$ cat src/rtl/moore_seq_gen.sv
// Stimulus generator for the Moore P1/P2 detector: drives CODE symbol by symbol,
// then samples the detector's z for up to Z_TIMEOUT cycles and reports pass/fail.
module moore_seq_gen #(
  parameter int unsigned          SEQ_LEN   = 4,
  parameter logic [SEQ_LEN-1:0]   CODE      = 4'b1100,
  parameter int unsigned          HOLD      = 1,
  parameter int unsigned          GAP       = 0,
  parameter int unsigned          Z_TIMEOUT = 4
) (
  input  logic       clk,
  input  logic       reset,
  input  logic       start,
  input  logic       z,
  output logic       P1,
  output logic       P2,
  output logic       busy,
  output logic       done,
  output logic       pass,
  output logic [3:0] sym_idx
);

  localparam int unsigned MAX_HG = (HOLD > GAP) ? HOLD : GAP;
  localparam int unsigned MAXC   = (MAX_HG > Z_TIMEOUT) ? MAX_HG : Z_TIMEOUT;
  localparam int unsigned CW     = (MAXC < 2) ? 1 : $clog2(MAXC);

  localparam logic [CW-1:0] HOLD_END = CW'(HOLD - 1);
  localparam logic [CW-1:0] GAP_END  = (GAP == 0) ? '0 : CW'(GAP - 1);
  localparam logic [CW-1:0] Z_END    = CW'(Z_TIMEOUT - 1);
  localparam logic [3:0]    LAST     = 4'(SEQ_LEN - 1);

  // Code left-aligned in 16 bits so symbol i is always bit 15-i.
  localparam logic [15:0] CODE_ALN = 16'(CODE) << (16 - SEQ_LEN);

  typedef enum logic [1:0] {S_IDLE, S_DRIVE, S_GAP, S_WAIT_Z} state_t;

  state_t        state_q;
  logic [CW-1:0] cnt_q;
  logic [3:0]    sym_q;
  logic          p1_q, p2_q, busy_q, done_q, pass_q;

  function automatic logic sym_bit(input logic [3:0] idx);
    return CODE_ALN[4'd15 - idx];
  endfunction

  always_ff @(posedge clk or posedge reset) begin
    if (reset) begin
      state_q <= S_IDLE;
      cnt_q   <= '0;
      sym_q   <= '0;
      p1_q    <= 1'b0;
      p2_q    <= 1'b0;
      busy_q  <= 1'b0;
      done_q  <= 1'b0;
      pass_q  <= 1'b0;
    end else begin
      done_q <= 1'b0;
      unique case (state_q)
        S_IDLE: begin
          if (start) begin
            state_q <= S_DRIVE;
            cnt_q   <= '0;
            sym_q   <= '0;
            busy_q  <= 1'b1;
            pass_q  <= 1'b0;
            p1_q    <= sym_bit(4'd0);
            p2_q    <= ~sym_bit(4'd0);
          end
        end
        S_DRIVE: begin
          if (cnt_q == HOLD_END) begin
            cnt_q <= '0;
            if (sym_q == LAST) begin
              state_q <= S_WAIT_Z;
              p1_q    <= 1'b0;
              p2_q    <= 1'b0;
            end else if (GAP > 0) begin
              state_q <= S_GAP;
              p1_q    <= 1'b0;
              p2_q    <= 1'b0;
            end else begin
              sym_q <= sym_q + 4'd1;
              p1_q  <= sym_bit(sym_q + 4'd1);
              p2_q  <= ~sym_bit(sym_q + 4'd1);
            end
          end else begin
            cnt_q <= cnt_q + 1'b1;
          end
        end
        S_GAP: begin
          if (cnt_q == GAP_END) begin
            state_q <= S_DRIVE;
            cnt_q   <= '0;
            sym_q   <= sym_q + 4'd1;
            p1_q    <= sym_bit(sym_q + 4'd1);
            p2_q    <= ~sym_bit(sym_q + 4'd1);
          end else begin
            cnt_q <= cnt_q + 1'b1;
          end
        end
        S_WAIT_Z: begin
          if (z || cnt_q == Z_END) begin
            state_q <= S_IDLE;
            cnt_q   <= '0;
            sym_q   <= '0;
            busy_q  <= 1'b0;
            done_q  <= 1'b1;
            pass_q  <= z;
          end else begin
            cnt_q <= cnt_q + 1'b1;
          end
        end
        default: state_q <= S_IDLE;
      endcase
    end
  end

  assign P1      = p1_q;
  assign P2      = p2_q;
  assign busy    = busy_q;
  assign done    = done_q;
  assign pass    = pass_q;
  assign sym_idx = sym_q;

endmodule

$ cat config.mk
export PLATFORM = ihp-sg13g2
export DESIGN_NAME = moore_seq_gen
export DESIGN_NICKNAME = d
export VERILOG_FILES = /design/src/rtl/moore_seq_gen.sv
export SDC_FILE = /design/constraint.sdc
export NUM_CORES = 1
export LEC_CHECK = 0
export ABC_AREA = 1
export ABC_CLOCK_PERIOD_IN_PS = 1700
export BUFFER_PORTS_ARGS = -buffer_cell sg13g2_buf_2
export CORE_AREA = 30 30 93 96
export CTS_BUF_LIST = sg13g2_buf_8
export CTS_CLUSTER_SIZE = 7
export DETAILED_ROUTE_END_ITERATION = 8
export DIE_AREA = 0 0 123 126
export PLACE_DENSITY = 0.49
export SLEW_MARGIN = 40
export SYNTH_ARGS = -nofsm -noshare
export SYNTH_HDL_FRONTEND = slang
export SYNTH_SLANG_ARGS = --single-unit
export TNS_END_PERCENT = 5
$ cat constraint.sdc
create_clock -name clk -period 1.7 [get_ports clk]
set_input_delay 0.085 -clock clk [delete_from_list [all_inputs] [get_ports clk]]
set_output_delay 0.085 -clock clk [all_outputs]
set_load 0.01 [all_outputs]
==> out/summary.log <==
INFO  clock_network  cts.repair_timing.setup_buffer_count=0
INFO  finish         finalInstanceArea=1450um2
INFO  power_and_ir_drop static-leakage-power=0.164uW
INFO  routing        metal3_wl_post_dr=1.14mm
INFO  critical_path  worst_r2r_endpoint=sym_idx[3]$_DFFE_PP0P_
INFO  global_routing via_count_of_the_first_global_routing_pass=609
INFO  floorplanning  initial_core_util=31.3%
INFO  floorplanning  tapcell.inserted=0
INFO  synth          avgSynthCellArea=14.2um2
INFO  floorplanning  floorplan.die.width=123um
INFO  routing        first_iter_violations=25
INFO  floorplanning  dieHeight=126um
INFO  floorplanning  num_rows=17
INFO  critical_path  cp_max_fo=7
INFO  timing         report.final.setup_viol=0
INFO  global_routing grt_use_total=2.20%
INFO  critical_path  timing_worst_setup_path_type=reg -> reg
INFO  timing         fanout_violations=0
INFO  clock_network  post_cts_resized=0
INFO  global_routing gr-total-overflow=0
INFO  routing        route.detailed.wl_per_inst=22.3um
INFO  global_routing grt_start_max_net_pins=9
INFO  timing         totalNegativeSetupSlack=0ps
INFO  min_path       holdPathEnd=done$_DFF_PP0_
INFO  synth          ys.warnings.count=1
INFO  timing         clock_skew=1.48ps
INFO  clock_network  cts_tree=built
INFO  timing         worst_slew_margin_rel=87.8%
INFO  routing        detailed_router_iteration_count_before_antenna_repair=3
INFO  synth          yosysSeqAreaShare=50.8%
INFO  finish         areaGrowthSynthToFinish=15.3%
INFO  placed_design  placed_cell_area=1370um2
INFO  synth          syn_area=1250um2
INFO  critical_path  startpoint_type=flop
INFO  critical_path  worst_r2r_path_depth=6
INFO  synth          synth_nets=92
INFO  timing         fin_crit_sh=67.6%
INFO  timing         fmax=870MHz
INFO  routing        vias=585
INFO  finish         layout.cells.most_common_list=nand2_1 (27), dfrbpq_1 (13), buf_2 (12)
INFO  global_routing grt_first_pass_wirelength=3.67mm
INFO  routing        detail_route.drc_violations=0
INFO  critical_path  category_of_the_worst_setup_path_capture_point=flop
INFO  timing         max_slew.worst_pin.slew=307ps
INFO  routing        detail-route-antenna-nets=0
INFO  min_path       worstHoldStart=z
INFO  clock_network  path_clk_slew=30ps
INFO  finish         layout-drive-gt1-share=17.1%
INFO  finish         num_antenna_cells=0
INFO  routing        route.detailed.vias_per_inst=5.57
INFO  clock_network  cts_htree_levels=1
INFO  floorplanning  total_die_area=15,500um2
INFO  critical_path  crit_reg_reg_startpoint=state_q[1]$_DFFE_PP0P_
INFO  floorplanning  fp.coreArea=4010um2
INFO  min_path       timing.hold.worst.class=in -> reg
INFO  routing        wl_metal2=1.19mm
INFO  global_routing initial_antenna_violation_count=0
INFO  routing        metal4_length=10um
INFO  synth          synth.ff_latch_count=13
INFO  timing         final.hold.worst_slack=165ps
INFO  power_and_ir_drop pwr_density_cell=976nW/um2
INFO  finish         layout_commonest_cell=nand2_1
INFO  min_path       timing.hold.worst_path_depth=3
INFO  floorplanning  ios=13
INFO  timing         timing_max_transition_violations_final=0
INFO  power_and_ir_drop power.ir.vdd_worst=0.00647V
INFO  timing         rsz0062_at_grt=false
INFO  run_status     run_status=completed
INFO  routing        routed_wl=2.34mm
INFO  finish         fin_util=36.1%
INFO  job            maxCapViolations=0
INFO  timing         period_needed=1150ps
INFO  synth          netlist_instances=88
INFO  synth          synth.distinct_cells=17
INFO  clock_network  clockRootBuffer=buf_8
INFO  placed_design  place.detailed.hpwl=1.89mm
INFO  clock_network  clock_buffers_created_by_tritoncts=3
INFO  clock_network  clock-sinks=13
INFO  placed_design  routability_congestion_estimate_from_global_placement=0.487
INFO  clock_network  clk_latency=130ps
INFO  timing         hold_viol=0
INFO  finish         finalNetCount=110
INFO  clock_network  cts.path.max_buffers=2
INFO  critical_path  rrSetupSlack=550ps
INFO  critical_path  required_time_of_the_worst_setup_path=1710ps
INFO  clock_network  cts_hold_repair.buffers=0
INFO  placed_design  io_buffers=12
INFO  critical_path  arrival=1160ps
==> through the flow <==
step / instances / setup slack (ps) / total power, uW
after detailed placement: 101 / 542 / 1220
after floorplan: 88 / 753 / 1050
after global routing: 105 / 442 / 1520
final: 105 / 551 / 1410
after CTS: 105 / 535 / 1430
after global placement: 101 / 592 / 1210
==> power breakdown <==
part | switching (uW) | internal (uW)
combinational | 315 | 218
clock | 78.9 | 132
sequential | 61.4 | 605
==> flip-flops by register name, indices dropped and copies added (netlist names) <==
signal	cells
done	1
cnt_q	2
sym_idx	4
pass	1
busy	1
P2	1
P1	1
state_q	2
==> how the worst max path moves through the flow <==
| stage | to | start | slack (ps) |
|---|---|---|---|
| final | sym_idx[3]$_DFFE_PP0P_ | state_q[1]$_DFFE_PP0P_ | 550 |
| after global routing | sym_idx[3]$_DFFE_PP0P_ | state_q[1]$_DFFE_PP0P_ | 440 |
| after CTS | sym_idx[3]$_DFFE_PP0P_ | state_q[1]$_DFFE_PP0P_ | 530 |
| after detailed placement | sym_idx[3]$_DFFE_PP0P_ | state_q[1]$_DFFE_PP0P_ | 540 |
| after global placement | sym_idx[3]$_DFFE_PP0P_ | state_q[1]$_DFFE_PP0P_ | 590 |
| after floorplan | sym_idx[3]$_DFFE_PP0P_ | state_q[1]$_DFFE_PP0P_ | 750 |
==> worst max-delay path, stage by stage, from the launching register on <==
cell,delay [ps]
dfrbpq_1,230
xnor2_1,290
nor2b_2,110
nor2_2,90
nand3_1,180
nand2_1,70
nand2_1,60
==> cell usage after synthesis <==
library cell	instances	share of area [%]
nand2_1	27	16
dfrbpq_1	13	51
inv_1	10	4.3
nand3_1	8	5.8
nor2_1	8	4.6
a21oi_1	4	2.9
nand2b_1	3	2.2
o21ai_1	3	2.2
nand3b_1	2	2.0
nor2b_1	2	1.4
xnor2_1	2	2.3
and2_1	1	0.72
nor2_2	1	0.87
nor2b_2	1	1.0
nor3_1	1	0.72
nor3_2	1	1.3
xor2_1	1	1.2
==> cell families (layout without fill, tap and decap cells) <==
group           Yosys count  in the layout  synth area share, %
simple gates             55             55                 36.3
flops                    13             13                 50.8
buf+inv                  10             27                 4.34
compound gates            7              7                 5.07
xor+xnor                  3              3                 3.47
==> cell type report <==
cell class	instances	area (um2)
clock inverters	1	5.44
fillers	272	2560
inverters	10	54.4
repair buffers	13	116
flip-flops and latches	13	637
multi-input cells	65	562
clock buffers	3	70.8
==> layer usage <==
metal	track usage, %	share of wire, %
Metal2	5.02	51
Metal3	3.89	49
Metal4	0	0.43
Metal5	0	0
Note: power is estimated with default switching activity, not from simulation.
